===== src/rtl/imem_fetch_ctrl.sv =====
// Instruction-fetch sequencer: owns the fetch PC, fills a small fetch queue from IMEM, and hands words to decode.
// Optional FETCH_PERF_EN adds saturating fetch/stall performance counters.
module imem_fetch_ctrl #(
    parameter int                ADDR_W     = 32,
    parameter int                IMEM_DEPTH = 128,
    parameter logic [ADDR_W-1:0] RESET_PC   = '0,
    parameter int                QDEPTH     = 2
) (
    input  logic              clk,
    input  logic              rst_n,
    input  logic              fetch_en,
    output logic [ADDR_W-1:0] imem_addr,
    input  logic [31:0]       imem_instr,
    output logic              if_valid,
    input  logic              if_ready,
    output logic [31:0]       if_instr,
    output logic [ADDR_W-1:0] if_pc,
    input  logic              redirect_valid,
    input  logic [ADDR_W-1:0] redirect_pc,
    output logic              halt
`ifdef FETCH_PERF_EN
    ,
    output logic [31:0]       perf_fetch_cnt,
    output logic [31:0]       perf_stall_cnt
`endif
);

    localparam int                PTR_W    = $clog2(QDEPTH);
    localparam int                CNT_W    = PTR_W + 1;
    localparam logic [ADDR_W-1:0] DEPTH_A  = ADDR_W'(IMEM_DEPTH);
    localparam logic [CNT_W-1:0]  FULL_CNT = CNT_W'(QDEPTH);

    typedef enum logic [1:0] {
        IDLE = 2'd0,
        RUN  = 2'd1,
        HALT = 2'd2
    } state_t;

    state_t              state, state_nxt;
    logic [ADDR_W-1:0]   fetch_pc;
    logic [PTR_W-1:0]    head_ptr, tail_ptr;
    logic [CNT_W-1:0]    count;
    logic [ADDR_W-1:0]   q_pc    [QDEPTH];
    logic [31:0]         q_instr [QDEPTH];

    logic in_range, q_full, pop, push;

    assign in_range = fetch_pc < DEPTH_A;
    assign q_full   = count == FULL_CNT;
    assign pop      = if_valid && if_ready && !redirect_valid;
    assign push     = (state == RUN) && fetch_en && in_range && (!q_full || pop) && !redirect_valid;

    always_comb begin
        state_nxt = state;
        halt      = 1'b0;
        unique case (state)
            IDLE: state_nxt = RUN;
            RUN: begin
                if (!in_range && count == '0)
                    state_nxt = HALT;
            end
            HALT: halt = 1'b1;
            default: state_nxt = IDLE;
        endcase
        if (redirect_valid)
            state_nxt = RUN;
    end

    // control: state, PC, queue pointers and occupancy
    always_ff @(posedge clk or negedge rst_n) begin
        if (!rst_n) begin
            state    <= IDLE;
            fetch_pc <= RESET_PC;
            head_ptr <= '0;
            tail_ptr <= '0;
            count    <= '0;
        end else begin
            state <= state_nxt;
            if (redirect_valid) begin
                fetch_pc <= redirect_pc;
                head_ptr <= '0;
                tail_ptr <= '0;
                count    <= '0;
            end else begin
                if (push) begin
                    fetch_pc <= fetch_pc + 1'b1;
                    tail_ptr <= tail_ptr + 1'b1;
                end
                if (pop)
                    head_ptr <= head_ptr + 1'b1;
                unique case ({push, pop})
                    2'b10:   count <= count + 1'b1;
                    2'b01:   count <= count - 1'b1;
                    default: count <= count;
                endcase
            end
        end
    end

    // queue storage: data only, validity is tracked by count
    always_ff @(posedge clk) begin
        if (push) begin
            q_pc[tail_ptr]    <= fetch_pc;
            q_instr[tail_ptr] <= imem_instr;
        end
    end

    assign imem_addr = fetch_pc;
    assign if_valid  = count != '0;
    assign if_pc     = if_valid ? q_pc[head_ptr]    : '0;
    assign if_instr  = if_valid ? q_instr[head_ptr] : '0;

`ifdef FETCH_PERF_EN
    function automatic logic [31:0] sat_inc(input logic [31:0] v);
        return (v == '1) ? v : v + 32'd1;
    endfunction

    logic stall;
    assign stall = (state == RUN) && fetch_en && in_range && q_full && !pop;

    always_ff @(posedge clk or negedge rst_n) begin
        if (!rst_n) begin
            perf_fetch_cnt <= '0;
            perf_stall_cnt <= '0;
        end else begin
            if (push)
                perf_fetch_cnt <= sat_inc(perf_fetch_cnt);
            if (stall)
                perf_stall_cnt <= sat_inc(perf_stall_cnt);
        end
    end
`endif

endmodule


===== config.mk =====
export PLATFORM = asap7
export DESIGN_NAME = imem_fetch_ctrl
export DESIGN_NICKNAME = d
export VERILOG_FILES = /design/src/rtl/imem_fetch_ctrl.sv
export SDC_FILE = /design/constraint.sdc
export NUM_CORES = 1
export LEC_CHECK = 0
export ABC_AREA = 1
export BUFFER_PORTS_ARGS = -buffer_cell BUFx4_ASAP7_75t_R
export CAP_MARGIN = 0
export CORE_MARGIN = 1
export CORE_UTILIZATION = 45
export CORNER = TC
export CTS_BUF_LIST = BUFx16f_ASAP7_75t_R
export DETAILED_ROUTE_END_ITERATION = 6
export HOLD_SLACK_MARGIN = 5.0
export PLACE_DENSITY = 0.66
export SLEW_MARGIN = 40
export SYNTH_ARGS = -nofsm -noshare
export SYNTH_HDL_FRONTEND = slang
export SYNTH_SLANG_ARGS = --single-unit
export TNS_END_PERCENT = 100

===== constraint.sdc =====
# times in ps, capacitances in fF
create_clock -name clk -period 656 [get_ports clk]
set_clock_uncertainty 10 [all_clocks]
set_input_delay 32.8 -clock clk [delete_from_list [all_inputs] [get_ports clk]]
set_output_delay 32.8 -clock clk [all_outputs]
set_load 2 [all_outputs]

===== asap7_excerpts/config.mk =====
# Some lines of asap7/config.mk
# A value set with ?= is a default, which the design's own settings replace.
export DONT_USE_CELLS          = *x1p*_ASAP7* *xp*_ASAP7*
export DONT_USE_CELLS          += SDF* ICG*
export IO_PLACER_H             ?= M4
export IO_PLACER_V             ?= M5
export PLACE_DENSITY ?= 0.60
export MIN_ROUTING_LAYER       ?= M2
export MIN_CLK_ROUTING_LAYER   ?= M4
export MAX_ROUTING_LAYER       ?= M7

===== asap7_excerpts/tech.lef =====
# Some lines of asap7/lef/asap7_tech_1x_201209.lef
LAYER M1
  TYPE ROUTING ;
  DIRECTION VERTICAL ;
  PITCH 0.036 ;
  WIDTH 0.018 ;
END M1
LAYER M2
  TYPE ROUTING ;
  DIRECTION HORIZONTAL ;
  WIDTH 0.018 ;
  PITCH 0.045 0.036 ;
END M2
LAYER M3
  TYPE ROUTING ;
  DIRECTION VERTICAL ;
  PITCH 0.036 ;
  WIDTH 0.018 ;
END M3
LAYER M4
  TYPE ROUTING ;
  DIRECTION HORIZONTAL ;
  PITCH 0.048 ;
  WIDTH 0.024 ;
END M4
LAYER M5
  TYPE ROUTING ;
  DIRECTION VERTICAL ;
  PITCH 0.048 ;
  WIDTH 0.024 ;
END M5
LAYER M6
  TYPE ROUTING ;
  DIRECTION HORIZONTAL ;
  PITCH 0.064 ;
  WIDTH 0.032 ;
END M6
LAYER M7
  TYPE ROUTING ;
  DIRECTION VERTICAL ;
  PITCH 0.064 ;
  WIDTH 0.032 ;
  TYPE ROUTING ;
  DIRECTION VERTICAL ;
END M7
# Some lines of asap7/lef/asap7sc7p5t_28_R_1x_220121a.lef
SITE asap7sc7p5t
  CLASS CORE ;
  SIZE 0.054 BY 0.270 ;
END asap7sc7p5t

===== asap7_excerpts/setRC.tcl =====
# Some lines of asap7/setRC.tcl
# kohm/um and fF/um, for estimates until the routed wires are extracted.
set_layer_rc -layer M2 -resistance 4.62311E-02 -capacitance 1.84542E-01
set_layer_rc -layer M3 -resistance 3.63251E-02 -capacitance 1.53955E-01
set_layer_rc -layer M4 -resistance 2.03083E-02 -capacitance 1.89434E-01
set_layer_rc -layer M5 -resistance 1.93005E-02 -capacitance 1.71593E-01
set_layer_rc -layer M6 -resistance 1.18619E-02 -capacitance 1.76146E-01
set_layer_rc -layer M7 -resistance 1.25311E-02 -capacitance 1.47030E-01
set_wire_rc -signal -resistance 3.23151E-02 -capacitance 1.73323E-01
set_wire_rc -clock -resistance 5.13971E-02 -capacitance 1.44549E-01

===== asap7_excerpts/cells.lib =====
/* Excerpt of the cell library that the flow read, with its values unchanged. It holds, for a
   selection of cell families, the type with the most total area after synthesis of the first run.
   Some cells of the worst setup path after synthesis of the first run are included. Some of that
   path's arcs have their delay table, with only the index points near the path's slews and loads.
   All files have the units and conditions of the first. Other cells, attributes and tables are
   omitted. */
/* asap7/lib/NLDM/asap7sc7p5t_INVBUF_RVT_TT_nldm_220122.lib.gz */
library (asap7sc7p5t_INVBUF_RVT_TT_nldm_211120) {
  delay_model : table_lookup;
  capacitive_load_unit (1,ff);
  leakage_power_unit : "1pW";
  time_unit : "1ps";
  voltage_unit : "1V";
  nom_temperature : 25;
  nom_voltage : 0.7;
  operating_conditions (PVT_0P7V_25C) {
    process : 1;
    temperature : 25;
    voltage : 0.7;
  }
  lu_table_template (delay_template_7x7_x1) {
    variable_1 : input_net_transition;
    variable_2 : total_output_net_capacitance;
  }
  cell (BUFx6f_ASAP7_75t_R) {
    area : 0.1458;
    pin (Y) {
      direction : output;
      function : "A";
      timing () {
        related_pin : "A";
        timing_sense : positive_unate;
        timing_type : combinational;
        cell_rise (delay_template_7x7_x1) {
          index_1 ("10, 20, 40, 80");
          index_2 ("2.88, 5.76, 11.52");
          values ( \
            "16.4199, 18.8364, 23.095", \
            "19.7255, 22.1322, 26.3731", \
            "24.7103, 27.1907, 31.4782", \
            "31.5073, 34.1041, 38.4662" \
          );
        }
      }
    }
    pin (A) {
      direction : input;
      capacitance : 1.20287;
    }
  }
}
/* asap7/lib/NLDM/asap7sc7p5t_OA_RVT_TT_nldm_211120.lib.gz */
library (asap7sc7p5t_OA_RVT_TT_nldm_211120) {
  cell (OA21x2_ASAP7_75t_R) {
    area : 0.10206;
    leakage_power () {
      value : 177.822;
    }
    pin (Y) {
      direction : output;
      function : "(A1 * B) + (A2 * B)";
    }
    pin (A1) {
      direction : input;
      capacitance : 0.554684;
    }
    pin (A2) {
      direction : input;
      capacitance : 0.584891;
    }
    pin (B) {
      direction : input;
      capacitance : 0.572654;
    }
  }
}
/* asap7/lib/NLDM/asap7sc7p5t_SEQ_RVT_TT_nldm_220123.lib */
library (asap7sc7p5t_SEQ_RVT_TT_nldm_220123) {
  lu_table_template (delay_template_7x7) {
    variable_1 : input_net_transition;
    variable_2 : total_output_net_capacitance;
  }
  cell (DFFASRHQNx1_ASAP7_75t_R) {
    area : 0.37908;
    pin (QN) {
      direction : output;
      function : "IQN";
      timing () {
        related_pin : "CLK";
        timing_sense : non_unate;
        timing_type : rising_edge;
        cell_fall (delay_template_7x7) {
          index_1 ("5, 10, 20");
          index_2 ("1.44, 2.88, 5.76, 11.52");
          values ( \
            "58.133, 67.2161, 80.6453, 102.26", \
            "59.8579, 68.9454, 82.3745, 103.994", \
            "63.2169, 72.3062, 85.7377, 107.359" \
          );
        }
      }
    }
    pin (CLK) {
      direction : input;
      capacitance : 0.462899;
    }
    pin (D) {
      direction : input;
      capacitance : 0.561679;
    }
    pin (RESETN) {
      direction : input;
      capacitance : 0.73979;
    }
    pin (SETN) {
      direction : input;
      capacitance : 1.07945;
    }
    ff (IQN,IQNN) {
      clear : "!SETN";
      clocked_on : "CLK";
      next_state : "!D";
      preset : "!RESETN";
    }
  }
  cell (DFFHQNx1_ASAP7_75t_R) {
    area : 0.2916;
    leakage_power () {
      value : 229.737;
    }
    pin (QN) {
      direction : output;
      function : "IQN";
    }
    pin (CLK) {
      direction : input;
      capacitance : 0.474736;
    }
    pin (D) {
      direction : input;
      capacitance : 0.558822;
    }
    ff (IQN,IQNN) {
      clocked_on : "CLK";
      next_state : "!D";
    }
  }
}
/* asap7/lib/NLDM/asap7sc7p5t_SIMPLE_RVT_TT_nldm_211120.lib.gz */
library (asap7sc7p5t_SIMPLE_RVT_TT_nldm_211120) {
  lu_table_template (delay_template_7x7_x1) {
    variable_1 : input_net_transition;
    variable_2 : total_output_net_capacitance;
  }
  cell (AND2x2_ASAP7_75t_R) {
    area : 0.08748;
    pin (Y) {
      direction : output;
      function : "(A * B)";
      timing () {
        related_pin : "B";
        timing_sense : positive_unate;
        timing_type : combinational;
        cell_rise (delay_template_7x7_x1) {
          index_1 ("10, 20, 40, 80");
          index_2 ("1.44, 2.88");
          values ( \
            "21.042, 24.6474", \
            "24.0901, 27.6689", \
            "29.1856, 32.8519", \
            "35.9253, 39.6315" \
          );
        }
      }
    }
    pin (A) {
      direction : input;
      capacitance : 0.483326;
    }
    pin (B) {
      direction : input;
      capacitance : 0.526322;
    }
  }
  cell (NAND2x1_ASAP7_75t_R) {
    area : 0.08748;
    leakage_power () {
      value : 91.2355;
    }
    pin (Y) {
      direction : output;
      function : "(!A) + (!B)";
      timing () {
        related_pin : "B";
        timing_sense : negative_unate;
        timing_type : combinational;
        cell_rise (delay_template_7x7_x1) {
          index_1 ("5, 10, 20");
          index_2 ("0.72, 1.44");
          values ( \
            "8.419, 11.4826", \
            "10.162, 13.1686", \
            "13.3084, 16.7799" \
          );
        }
      }
    }
    pin (A) {
      direction : input;
      capacitance : 0.990183;
    }
    pin (B) {
      direction : input;
      capacitance : 0.990331;
    }
  }
  cell (NOR2x1_ASAP7_75t_R) {
    area : 0.08748;
    pin (Y) {
      direction : output;
      function : "(!A * !B)";
      timing () {
        related_pin : "A";
        timing_sense : negative_unate;
        timing_type : combinational;
        cell_fall (delay_template_7x7_x1) {
          index_1 ("10, 20, 40");
          index_2 ("0.72, 1.44");
          values ( \
            "10.4794, 12.9493", \
            "13.661, 16.4268", \
            "18.1092, 21.9899" \
          );
        }
      }
    }
    pin (A) {
      direction : input;
      capacitance : 1.00136;
    }
    pin (B) {
      direction : input;
      capacitance : 1.01718;
    }
  }
}

== After elaboration in Yosys (flattened, before gate mapping) ==
Memory sizes are Yosys's and may differ from the RTL's.
Index checks and enable logic that the tools add are counted.

* Bits in writable memories: 128
* Output and inout bits: 98
* Memories: 2
* Word-level logic and storage cells: 54
* Register bits: 38
* Bits of input ports: 69

* Order comparisons: 1
* Mux-type cells: 16
* Reduce and logical (&&, ||, !) cells: 18
* Equal/unequal tests: 7
* Add/sub/neg operators: 5

{| class="wikitable"
|+ Memories
! name !! depth !! bits a word !! rd ports !! clocked after memory_dff !! write ports !! RTL line !! text
|-
| q_instr || 2 || 32 || 1 || 0 || 1 || 44 || <nowiki>logic [31:0] q_instr [QDEPTH];</nowiki>
|-
| q_pc || 2 || 32 || 1 || 0 || 1 || 43 || <nowiki>logic [ADDR_W-1:0] q_pc [QDEPTH];</nowiki>
|}

{| class="wikitable"
|+ Operators with widths
! kind !! number
|-
| 2-to-1 mux 32 bit || 4
|-
| adder 32 x 1 -> 32 bit, second input constant || 1
|-
| < comparator 32 x 8 -> 1 bit, second input constant || 1
|-
| logical AND 1 bit || 7
|-
| 2-to-1 mux 1 bit || 7
|-
| equality test 2 bit, second input constant || 3
|-
| 2-to-1 mux 2 bit || 3
|-
| one-hot mux 2 bit (3 select lines) || 1
|-
| nonzero test 2 bit || 3
|-
| equality test 2 x 1 -> 1 bit, second input constant || 2
|-
| zero test 2 bit || 2
|-
| one-hot mux 2 bit (2 select lines) || 1
|-
| zero test 1 bit || 3
|-
| inequality test 3 x 2 -> 1 bit, second input constant || 1
|-
| nonzero test 3 bit || 1
|-
| adder 1 bit, second input constant || 2
|-
| adder 2 x 1 -> 2 bit, second input constant || 1
|-
| inequality test 2 bit, second input constant || 1
|-
| AND reduction 2 bit || 1
|-
| subtractor 2 x 1 -> 2 bit, second input constant || 1
|-
| logical OR 1 bit || 1
|}

== Logic depth before layout (Yosys ltp) ==
Gate-level depths: netlist of the first run.

* Depth after elaboration: 9
* Gate-level depth with buffers: 11
* Gate-level depth less buffers: 9

== Least setup slack after synthesis of the first run ==
Ideal clock, no wire load.

* Kind: register to register
* From: register fetch_pc[13] (netlist: imem_addr[13])
* To: memory q_pc[0][30]
* Stages on the path, launching flop included: 11
* Data required time: 628.9 ps
* Data arrival time: 281.2 ps
* Library setup time: 17.1 ps
* Path slack: 347.7 ps
* Clock period less this slack: 308.3 ps
* Path buffers: 2
* Cells stage by stage: DFFASRHQNx1 NAND2x1 NOR2x1 NAND2x1 NOR2x1 NAND2x2 NOR2x2 NAND2x2 BUFx6f BUFx4f AND2x2

* Cells in the longest elaborated chain, start to end: 6

{| class="wikitable"
|+ RTL lines
! what !! RTL line !! text
|-
| from (decl) || 40 || <nowiki>logic [ADDR_W-1:0] fetch_pc;</nowiki>
|-
| from (signal assigned) || 80 || <nowiki>fetch_pc <= redirect_pc;</nowiki>
|-
| from (signal assigned) || 86 || <nowiki>fetch_pc <= fetch_pc + 1'b1;</nowiki>
|-
| < comparator 32 x 8 -> 1 bit || 48 || <nowiki>assign in_range = fetch_pc < DEPTH_A;</nowiki>
|-
| logical AND 1 bit (3 in a row) || 51 || <nowiki>assign push = (state == RUN) && fetch_en && in_range && (!q_full || pop) && !redirect_valid;</nowiki>
|-
| 2-to-1 mux 1 bit || 102 || <nowiki>if (push) begin</nowiki>
|-
| 2-to-1 mux 1 bit (implied by the code) || 103 || <nowiki>q_pc[tail_ptr] <= fetch_pc;</nowiki>
|-
| to (decl) || 43 ||
|}

Every way passes these cells.

== Worst setup path in the final report of the first run ==
* From: register fetch_pc[13] (netlist: imem_addr[13])
* To: memory q_pc[0][31]

Same word-level chain as after synthesis.

== The excerpt's cells in the synthesized netlist of the first run ==
{| class="wikitable"
|+ Instances and area
! cell type !! number !! total area (µm²)
|-
| DFFHQNx1 || 128 || 37.325
|-
| DFFASRHQNx1 || 38 || 14.405
|-
| OA21x2 || 129 || 13.166
|-
| NAND2x1 || 111 || 9.710
|-
| AND2x2 || 50 || 4.374
|-
| NOR2x1 || 27 || 2.362
|-
| BUFx6f || 3 || 0.437
|-
| types not in the excerpt (23) || 431 || 35.138
|-
| all cells || 917 || 116.917
|}

== Slew, load and delay along the worst setup path after synthesis of the first run ==
Ideal clock, no wire load.

* Kind: register to register
* Clock arrival at the launching flip-flop: 0.0 ps

{| class="wikitable"
|+ Arc by arc
! cell type !! arc !! edge in and out !! slew at the input (ps) !! output load (fF) !! arc delay (ps) !! arrival at the output (ps)
|-
| DFFASRHQNx1 || CLK -> QN || rise -> fall || 0.0 || 3.57 || 68.7 || 68.7
|-
| NAND2x1 || A -> Y || fall -> rise || 42.5 || 0.96 || 23.2 || 91.9
|-
| NOR2x1 || A -> Y || rise -> fall || 23.5 || 0.99 || 15.5 || 107.4
|-
| NAND2x1 || B -> Y || fall -> rise || 15.5 || 1.02 || 13.2 || 120.7
|-
| NOR2x1 || B -> Y || rise -> fall || 18.1 || 3.19 || 20.2 || 140.9
|-
| NAND2x2 || B -> Y || fall -> rise || 27.5 || 4.67 || 23.1 || 164.0
|-
| NOR2x2 || B -> Y || rise -> fall || 30.1 || 5.16 || 22.0 || 186.0
|-
| NAND2x2 || B -> Y || fall -> rise || 24.6 || 2.80 || 18.1 || 204.0
|-
| BUFx6f || A -> Y || rise -> rise || 26.5 || 9.46 || 26.5 || 230.5
|-
| BUFx4f || A -> Y || rise -> rise || 18.5 || 9.10 || 27.7 || 258.3
|-
| AND2x2 || B -> Y || rise -> rise || 24.0 || 0.56 || 22.9 || 281.2
|}

* Data arrival time: 281.2 ps
* Data required time: 628.9 ps
* Path slack: 347.7 ps

==> results.sh, run 1 <==
export IMPL_cp_top_family="simple AND/OR/NAND/NOR gates"
export IMPL_fin_util_pct=57.6
export IMPL_yosys_warnings=1
export IMPL_yosysSeqAreaShare_pct=44.2
export IMPL_crit_path_top_delay_cell="BUFx3"
export IMPL_chipWidth_um=18.1
export IMPL_cpPeakStageDelay_ps=87
export IMPL_arrival_ps=486
export IMPL_clock_sinks=166
export IMPL_power_switching_uw=221
export IMPL_syn_inst=917
export IMPL_synth_cell_types=30
export IMPL_syn_cell_area_um2=117
export IMPL_clock_path_buffers=2
export IMPL_numCtsBuffers=17
export IMPL_place_hpwl_um=1400
export IMPL_grt_pass1_vias=7312
export IMPL_p_int_uw=604
export IMPL_drtIter0Drc=135
export IMPL_ys_seq_elements=166
export IMPL_wl_m4_um=141
export IMPL_grt_usage_pct=8.13
export IMPL_overflow=0
export IMPL_worstPathRequired_ps=690
export IMPL_fin_ws_ps=204
export IMPL_insertion_delay_ps=61
export IMPL_diodes=0
export IMPL_port_buffer_count=166
export IMPL_wl_m3_um=1020
export IMPL_end_kind="flip-flop"
export IMPL_die_area_um2=328
export IMPL_avgSynthCellArea_um2=0.127
export IMPL_worst_path_buf_inv=1
export IMPL_crit_fanout=41
export IMPL_layout_drive_gt1_share_pct=41.8
export IMPL_hold_class="in -> reg"
export IMPL_finalMaxSlewViolations=0
export IMPL_antenna_left=0
export IMPL_preCtsSetupSlack_ps=210
export IMPL_power_density_nw_per_um2=5590
export IMPL_setup_tns_ps=0
export IMPL_routed_wl_um=2120
export IMPL_coreArea_um2=256
export IMPL_rsz0062_at_grt="false"
export IMPL_fmax_mhz=2210
export IMPL_outcome="finished clean"
export IMPL_crit_path_cell_trace="NAND2x1 > NOR2x1 > NAND2x1 > NOR2x1 > NAND2x2 > NOR2x2 > NAND2x2 > BUFx3 > AND2x2"
export IMPL_cts_tree="done"
export IMPL_wl_m2_um=866
export IMPL_sw_frac_of_total_pct=26.8
export IMPL_grt_start_max_net_pins=75
export IMPL_via_per_inst=5.94
export IMPL_combPwrFrac_pct=19.4
export IMPL_power_uw=825
export IMPL_grt_pass1_wl_um=3470
export IMPL_worst_pin_slew_ps=174
export IMPL_clockPowerShare_pct=43.8
export IMPL_period_minus_slack_ps=452
export IMPL_syn_to_final_growth_pct=26.3
export IMPL_cp_start_kind="flip-flop"
export IMPL_drcViolationCount=0
export IMPL_clk_pin_slew_ps=16
export IMPL_p_leak_uw=0.145
export IMPL_fp_dieH_um=18.1
export IMPL_final_hold_violation_count=0
export IMPL_finalCritPeriodShare_pct=68.9
export IMPL_wl_per_cell_um=1.65
export IMPL_rows=59
export IMPL_async_flop_share_pct=22.9
export IMPL_max_slew_margin_rel_pct=45.5
export IMPL_gp_congestion=0.521
export IMPL_maxCapViolations=0
export IMPL_postCtsSetupBuffers=0
export IMPL_ctsHtreeMaxLevel=4
export IMPL_ys_flop_type="DFFHQNx1"
export IMPL_clk_root_buffer_cell="BUFx16f"
export IMPL_setup_viol=0
export IMPL_final_area_um2=148
export IMPL_peakVddDrop_uv=3110
export IMPL_dr_pass1_iters=3
export IMPL_finalNetCount=1224
export IMPL_num_io_pins=167
export IMPL_vias=7633
export IMPL_critPathKind="reg -> reg"
export IMPL_postPlaceCellArea_um2=133
export IMPL_seqPwrFrac_pct=36.8
export IMPL_initial_core_util_pct=45.6
[final timing paths]
kind	from	endpoint	slack, ps	cells after the start
hold reg to reg	q_pc[0][10]	q_pc[0][10]	53	2
setup / recovery	imem_addr[13]	q_pc[0][31]	204	9
hold / removal	redirect_pc[21]	imem_addr[21]	7	3
max in group asynchronous	rst_n	head_ptr	529	6
setup reg to reg	imem_addr[13]	q_pc[0][31]	204	9
min in group asynchronous	rst_n	imem_addr[8]	12	4
[cell type report]
type	instances	area (um^2)
Clock inverter	11	2.36
Fill cell	1376	109
Multi-Input combinational cell	486	49.8
Timing Repair Buffer	240	23.1
Sequential cell	166	51.7
Tie cell	38	1.66
Clock buffer	20	6.42
Tap cell	118	3.44
Inverter	206	9.20
[per-stage QoR]
stage	hold slack [ps]	cells
2_1_floorplan	1.64	954
3_3_place_gp	43.5	1185
3_5_place_dp	43.1	1185
4_1_cts	5.10	1280
5_1_grt	5.09	1285
6_report	7.36	1285
[cells in the final DEF (no fill, tap or decap), types with 2 or more instances in the layout]
cell type / synthesis / final
BUFx4: 0 / 166
INVx4: 2 / 2
XOR2x2: 6 / 6
DFFHQNx1: 128 / 128
AOI22x1: 3 / 3
AO22x1: 9 / 9
NAND2x1: 111 / 111
NOR2x1: 27 / 27
INVx2: 3 / 3
DFFASRHQNx1: 38 / 38
AOI21x1: 2 / 2
OR3x1: 2 / 2
NAND2x2: 2 / 2
AND3x1: 4 / 4
BUFx3: 6 / 4
TIEHIx1: 1 / 38
OAI21x1: 88 / 88
BUFx16f: 0 / 20
OA21x2: 129 / 129
AO21x1: 25 / 25
CKINVDCx5p33: 0 / 4
AND2x4: 22 / 22
INVx1: 201 / 199
BUFx2: 37 / 66
AND2x2: 50 / 50
INVx3: 0 / 6
NAND3x1: 2 / 2
[routing by layer]
metal  up-vias  share of wire [%]  GRT usage, %
M2        4001                 41          18.4
M7           -                  0             0
M6           0                  0             0
M3         304                 48          16.0
M1        3215                  -             -
M5           2                4.5          2.85
M4         111                6.7          2.71
[cells in the mapped netlist (6+ instances only)]
library cell | instances | area (um^2)
AND2x4 | 22 | 3.21
NAND2x1 | 111 | 9.71
INVx1 | 201 | 8.79
DFFASRHQNx1 | 38 | 14.4
DFFHQNx1 | 128 | 37.3
BUFx2 | 37 | 2.70
BUFx12f | 8 | 2.10
AO22x1 | 9 | 1.18
AO21x1 | 25 | 2.19
OA21x2 | 129 | 13.2
AND2x2 | 50 | 4.37
XOR2x2 | 6 | 0.962
OAI21x1 | 88 | 10.3
BUFx3 | 6 | 0.525
NOR2x1 | 27 | 2.36
[tightest hold or removal path, cell delays in order]
cell and delay [ps]:
BUFx2 15, BUFx4 24, AO22x1 21
[state kept, by name, indices dropped and copies added, names as in the netlist]
register and flops:
q_instr 64, state 2, count 2, tail_ptr 1, q_pc 64, head_ptr 1
imem_addr 32
[cell families (layout without fill, tap and decap cells)]
| logic type | count (synthesis) | in the layout | synth area share [%] |
|---|---|---|---|
| xor+xnor | 6 | 6 | 0.823 |
| buf+inv | 264 | 477 | 13.1 |
| flops | 166 | 166 | 44.2 |
| simple gates | 223 | 223 | 18.1 |
| other cells | 1 | 38 | 0.0374 |
| compound gates | 257 | 257 | 23.6 |
[timing repair]
action                                 in CTS  in global routing
endpoints found under the hold margin     130                  7
gates resized for setup                     0                  0
setup endpoints to repair                   0                  0
hold buffers                               64                  2
[power groups by stage]
| stage | clock, uW | sequential (uW) | combinational (uW) |
|---|---|---|---|
| 4_1_cts | 365 | 304 | 161 |
| 3_3_place_gp | 0 | 311 | 156 |
| 2_1_floorplan | 0 | 307 | 109 |
| 3_5_place_dp | 0 | 311 | 154 |
| 5_1_grt | 374 | 304 | 168 |
| 6_report | 361 | 304 | 160 |
No activity file was read; power rests on OpenSTA's default activity.
==> inputs of run 2 (changes only) <==
PLACE_DENSITY = 0.69   (was 0.66)
clock period = 400 ps   (was 656 ps; I/O delays follow)
==> run 2 against run 1 <==
Net effect:
- hold slack better by 2.2 ps
- non-clock buffer count rose by 77
- cell area up 3.3%
- total power rose by 62%
- first-iteration DRC count decreased by 15%
- combinational power up 73%
- largest cell class unchanged
==> results.sh, run 2 (synthesis results as in run 1) <==
export IMPL_dr_pass1_iters=3
export IMPL_coreArea_um2=256
export IMPL_via_per_inst=5.89
export IMPL_setup_viol=0
export IMPL_power_switching_uw=354
export IMPL_maxCapViolations=0
export IMPL_grt_start_max_net_pins=105
export IMPL_setup_tns_ps=0
export IMPL_antenna_left=0
export IMPL_max_slew_margin_rel_pct=46.3
export IMPL_fin_hold_ws_ps=9.55
export IMPL_cts_tree="done"
export IMPL_syn_to_final_growth_pct=30.5
export IMPL_critPathKind="reg -> out"
export IMPL_finalCritPeriodShare_pct=92.7
export IMPL_drcViolationCount=0
export IMPL_path_common_cell="OA21x2"
export IMPL_place_hpwl_um=1430
export IMPL_peakVddDrop_uv=5130
export IMPL_die_area_um2=328
export IMPL_regToRegSetupSlack_ps=48
export IMPL_crit_path_top_delay_cell="DFFASRHQNx1"
export IMPL_seqPwrFrac_pct=37.3
export IMPL_drtIter0Drc=115
export IMPL_clock_path_buffers=2
export IMPL_finalNetCount=1301
export IMPL_end_kind="output port"
export IMPL_sw_frac_of_total_pct=26.5
export IMPL_wl_m3_um=1040
export IMPL_finalMaxSlewViolations=0
export IMPL_layout_commonest_cell="INVx1"
export IMPL_arrival_ps=341
export IMPL_fmax_mhz=2700
export IMPL_r2r_start="imem_addr[13]"
export IMPL_overflow=0
export IMPL_fillers=1363
export IMPL_grt_pass1_wl_um=3560
export IMPL_wl_m4_um=161
export IMPL_timing_rr_end="q_instr[0][23]"
export IMPL_cts_resized=0
export IMPL_p_leak_uw=0.151
export IMPL_insertion_delay_ps=64
export IMPL_cp_top_family="buffers and inverters"
export IMPL_clk_root_buffer_cell="BUFx16f"
export IMPL_clock_sinks=166
export IMPL_grt_pass1_vias=8038
export IMPL_crit_fanout=23
export IMPL_power_density_nw_per_um2=8760
export IMPL_vias=8024
export IMPL_crit_path_cell_trace="AND2x2 > INVx2 > BUFx6f > OA21x2 > OA21x2 > BUFx4"
export IMPL_postCtsSetupBuffers=0
export IMPL_postPlaceCellArea_um2=135
export IMPL_fp_dieH_um=18.1
export IMPL_worst_pin_slew_ps=172
export IMPL_cp_start_kind="flip-flop"
export IMPL_rows=59
export IMPL_multiInputGateArea_um2=49.8
export IMPL_numCtsBuffers=17
export IMPL_hold_class="in -> async"
export IMPL_clockPowerShare_pct=42.0
export IMPL_final_hold_violation_count=0
export IMPL_grt_usage_pct=8.24
export IMPL_rsz0062_at_grt="false"
export IMPL_final_area_um2=153
export IMPL_routed_wl_um=2130
export IMPL_clk_pin_slew_ps=12
export IMPL_p_int_uw=982
export IMPL_combPwrFrac_pct=20.7
export IMPL_worst_path_buf_inv=3
export IMPL_cpPeakStageDelay_ps=74
export IMPL_outcome="finished clean"
export IMPL_initial_core_util_pct=45.6
export IMPL_diodes=0
export IMPL_wl_m2_um=837
export IMPL_wl_per_cell_um=1.56
export IMPL_num_io_pins=167
export IMPL_period_minus_slack_ps=371
export IMPL_mostFrequentLayoutCells="INVx1 (200), BUFx4 (166), BUFx2 (135), OA21x2 (129), DFFHQNx1 (128)"
export IMPL_chipWidth_um=18.1
export IMPL_layout_drive_gt1_share_pct=45.4
export IMPL_worstPathRequired_ps=370
export IMPL_reg2reg_depth=10
export IMPL_gp_congestion=0.531
export IMPL_port_buffer_count=166
export IMPL_regArea_um2=51.7
export IMPL_ctsHtreeMaxLevel=4
## run 2: metrics by stage
stage | worst slack, ps | instances | power (uW) | utilization [%]
3_5_place_dp | 50.8 | 1196 | 767 | 52.6
4_1_cts | 28.5 | 1363 | 1350 | 59.5
2_1_floorplan | 91.7 | 954 | 682 | -
6_report | 29.1 | 1363 | 1340 | 59.5
5_1_grt | 15.7 | 1363 | 1370 | 59.5
3_3_place_gp | 57.2 | 1196 | 766 | 52.6
## run 2: layout make-up
cell class	instances	share of cell area (%)
tap	118	2.26
sequential	166	33.9
timing repair buffer	317	19.0
clock buffer	19	4.00
inverter	206	6.01
multi-input combinational	486	32.6
tie	38	1.09
clock inverter	13	1.14
## run 2: worst max-delay path by stage
stage	depth (start not counted)	slack, ps	startpoint	end
floorplan	10	92	imem_addr[13]	q_pc[0][30]
global placement	10	57	imem_addr[13]	q_instr[0][23]
detailed placement	10	51	imem_addr[13]	q_instr[0][23]
CTS	6	29	count[0]	if_pc[10]
global route	6	16	count[0]	if_pc[29]
finish	6	29	count[0]	if_pc[18]
## run 2: power groups by stage
stage | clock [uW] | sequential, uW | combinational (uW)
floorplan | 0 | 504 | 178
global placement | 0 | 510 | 256
detailed placement | 0 | 510 | 256
CTS | 569 | 498 | 279
global route | 584 | 498 | 291
finish | 562 | 498 | 277
## run 2: per-layer routing
layer / vias up / GRT usage (%) / share of wire, %
M6: 0 / 0 / 0
M4: 125 / 2.95 / 7.6
M7: - / 0 / 0
M1: 3370 / - / -
M5: 0 / 2.80 / 4.4
M2: 4206 / 17.6 / 39
M3: 323 / 16.9 / 49
## run 2: repair_timing
action	4_1_cts	5_1_grt
endpoints found under the hold margin	136	0
hold buffers	135	0
setup endpoints to repair	0	0
## run 2: worst min-delay path: cells and delay by family
family | cells | cell delay (ps)
buffers and inverters | 3 | 102
==> inputs of run 3 (changes only) <==
CORE_UTILIZATION = 47   (was 45)
CTS_CLUSTER_SIZE = 14   (was default)
PLACE_DENSITY = 0.71   (was 0.69)
==> run 3 against run 2 <==
Net effect:
- combinational power down 1%
- register-to-register slack gained 3 ps
- cell area shrank 1.0%
- die area fell by 3.8%
- final cell count is 0.95% lower
- worst setup slack gained 2.0 ps
- critical path depth stayed put
- count of clock-buffer cells in the layout fell by 1
- total power down 1.1%
- clock power decreased by 2%
- critical path type unchanged
- critical endpoint is now if_instr[1]
- largest power group unchanged
==> results.sh, run 3 (synthesis results as in run 1) <==
export IMPL_insertion_delay_ps=63
export IMPL_regToRegSetupSlack_ps=51
export IMPL_chipWidth_um=17.8
export IMPL_path_common_cell="OA21x2"
export IMPL_maxCapViolations=0
export IMPL_wl_m3_um=1060
export IMPL_coreArea_um2=246
export IMPL_routed_wl_um=2170
export IMPL_hold_class="in -> reg"
export IMPL_final_hold_violation_count=0
export IMPL_grt_start_max_net_pins=66
export IMPL_power_switching_uw=357
export IMPL_postPlaceCellArea_um2=134
export IMPL_finalCritPeriodShare_pct=92.2
export IMPL_drtIter0Drc=122
export IMPL_crit_path_cell_trace="AND2x2 > INVx2 > BUFx6f > OA21x2 > OA21x2 > BUFx4"
export IMPL_combPwrFrac_pct=20.7
export IMPL_num_io_pins=167
export IMPL_overflow=0
export IMPL_fmax_mhz=2710
export IMPL_wl_m2_um=881
export IMPL_hold_depth=4
export IMPL_finalMaxSlewViolations=0
export IMPL_grt_pass1_vias=7711
export IMPL_grt_pass1_wl_um=3580
export IMPL_wl_per_cell_um=1.60
export IMPL_dr_pass1_iters=4
export IMPL_critPathKind="reg -> out"
export IMPL_rows=58
export IMPL_clk_root_buffer_cell="BUFx16f"
export IMPL_worstPathRequired_ps=370
export IMPL_syn_to_final_growth_pct=29.2
export IMPL_die_area_um2=316
export IMPL_grt_usage_pct=8.49
export IMPL_arrival_ps=339
export IMPL_timing_rr_end="q_instr[0][14]"
export IMPL_r2r_start="imem_addr[13]"
export IMPL_final_area_um2=151
export IMPL_fillers=1291
export IMPL_antenna_left=0
export IMPL_clock_sinks=166
export IMPL_rsz0062_at_grt="false"
export IMPL_clockPowerShare_pct=41.6
export IMPL_cp_top_family="buffers and inverters"
export IMPL_numCtsBuffers=17
export IMPL_drcViolationCount=0
export IMPL_fp_dieH_um=17.8
export IMPL_port_buffer_count=166
export IMPL_diodes=0
export IMPL_max_slew_margin_rel_pct=44.6
export IMPL_mostFrequentLayoutCells="INVx1 (199), BUFx4 (166), OA21x2 (129), DFFHQNx1 (128), BUFx2 (127)"
export IMPL_ctsHtreeMaxLevel=4
export IMPL_p_leak_uw=0.148
export IMPL_sw_frac_of_total_pct=27.0
export IMPL_initial_core_util_pct=47.5
export IMPL_setup_tns_ps=0
export IMPL_power_density_nw_per_um2=8750
export IMPL_wl_m4_um=141
export IMPL_cp_start_kind="flip-flop"
export IMPL_vias=7934
export IMPL_reg2reg_depth=10
export IMPL_period_minus_slack_ps=369
export IMPL_hp_start="redirect_pc[11]"
export IMPL_clk_pin_slew_ps=13
export IMPL_gp_congestion=0.526
export IMPL_place_hpwl_um=1420
export IMPL_clock_path_buffers=2
export IMPL_layout_commonest_cell="INVx1"
export IMPL_worst_pin_slew_ps=177
export IMPL_whs_endpoint="imem_addr[11]"
export IMPL_cpPeakStageDelay_ps=72
export IMPL_layout_drive_gt1_share_pct=45.0
export IMPL_peakVddDrop_uv=5160
export IMPL_setup_viol=0
export IMPL_cts_tree="done"
export IMPL_crit_fanout=28
export IMPL_worst_path_buf_inv=3
export IMPL_seqPwrFrac_pct=37.7
export IMPL_finalNetCount=1290
export IMPL_p_int_uw=965
export IMPL_outcome="finished clean"
export IMPL_via_per_inst=5.88
export IMPL_end_kind="output port"
export IMPL_fin_hold_ws_ps=9.51
export IMPL_crit_path_top_delay_cell="DFFASRHQNx1"
export IMPL_postCtsSetupBuffers=0
==> run 3: cell types whose count changed in the layout (fill, tap and decap cells not counted), moves of 2 or more <==
cell	delta
BUFx3	-2
BUFx2	-8
CKINVDCx5p33	-2
BUFx10	+2
BUFx6f	-2
INVx3	+3
==> run 3: through the flow <==
stage / power [uW] / std cells / setup slack [ps] / util [%]
floorplan: 682 / 954 / 91.7 / -
global placement: 765 / 1191 / 67.0 / 54.6
detailed placement: 765 / 1191 / 61.9 / 54.6
CTS: 1330 / 1350 / 31.5 / 61.4
global route: 1360 / 1350 / 19.5 / 61.4
finish: 1320 / 1350 / 31.2 / 61.4
==> run 3: power by group through the flow <==
stage	registers, uW	clock network [uW]	logic (uW)
finish	499	550	273
CTS	499	556	276
floorplan	504	0	178
global route	499	570	287
global placement	510	0	254
detailed placement	511	0	255
==> run 3: layer usage <==
layer,up-vias,share of wire (%),global-route usage (%)
M7,-,0,0
M6,0,0,0
M5,0,3.8,2.56
M4,113,6.5,2.93
M3,328,49,16.9
M2,4145,41,19.2
M1,3348,-,-
==> run 3: worst max-delay path by stage <==
stage / startpoint / end / slack, ps / cells after the start
after detailed placement: imem_addr[13] / q_pc[0][24] / 62 / 9
final: count[0] / if_instr[1] / 31 / 6
after CTS: count[0] / if_pc[10] / 31 / 6
after global placement: imem_addr[13] / q_pc[0][23] / 67 / 9
after floorplan: imem_addr[13] / q_pc[0][30] / 92 / 10
after global routing: count[0] / if_instr[7] / 19 / 6
==> run 3: what timing repair did <==
item,in CTS,in global routing
gates resized for setup,0,0
hold endpoints to repair,135,0
hold buffers,127,0
==> run 3: tightest hold or removal path, cell delays in order <==
cell    delay, ps
BUFx2          15
BUFx4          24
AND2x2         18
AO21x1         17
==> run 3: cell type report <==
class                           count  area (um^2)  area share (%)
Tie cell                           38         1.66            1.10
Sequential cell                   166         51.7            34.3
Tap cell                          116         3.38            2.24
Multi-Input combinational cell    486         49.8            33.0
Clock buffer                       18         5.77            3.82
Inverter                          206         9.17            6.07
Clock inverter                     14         1.66            1.10
Timing Repair Buffer              306         27.9            18.4
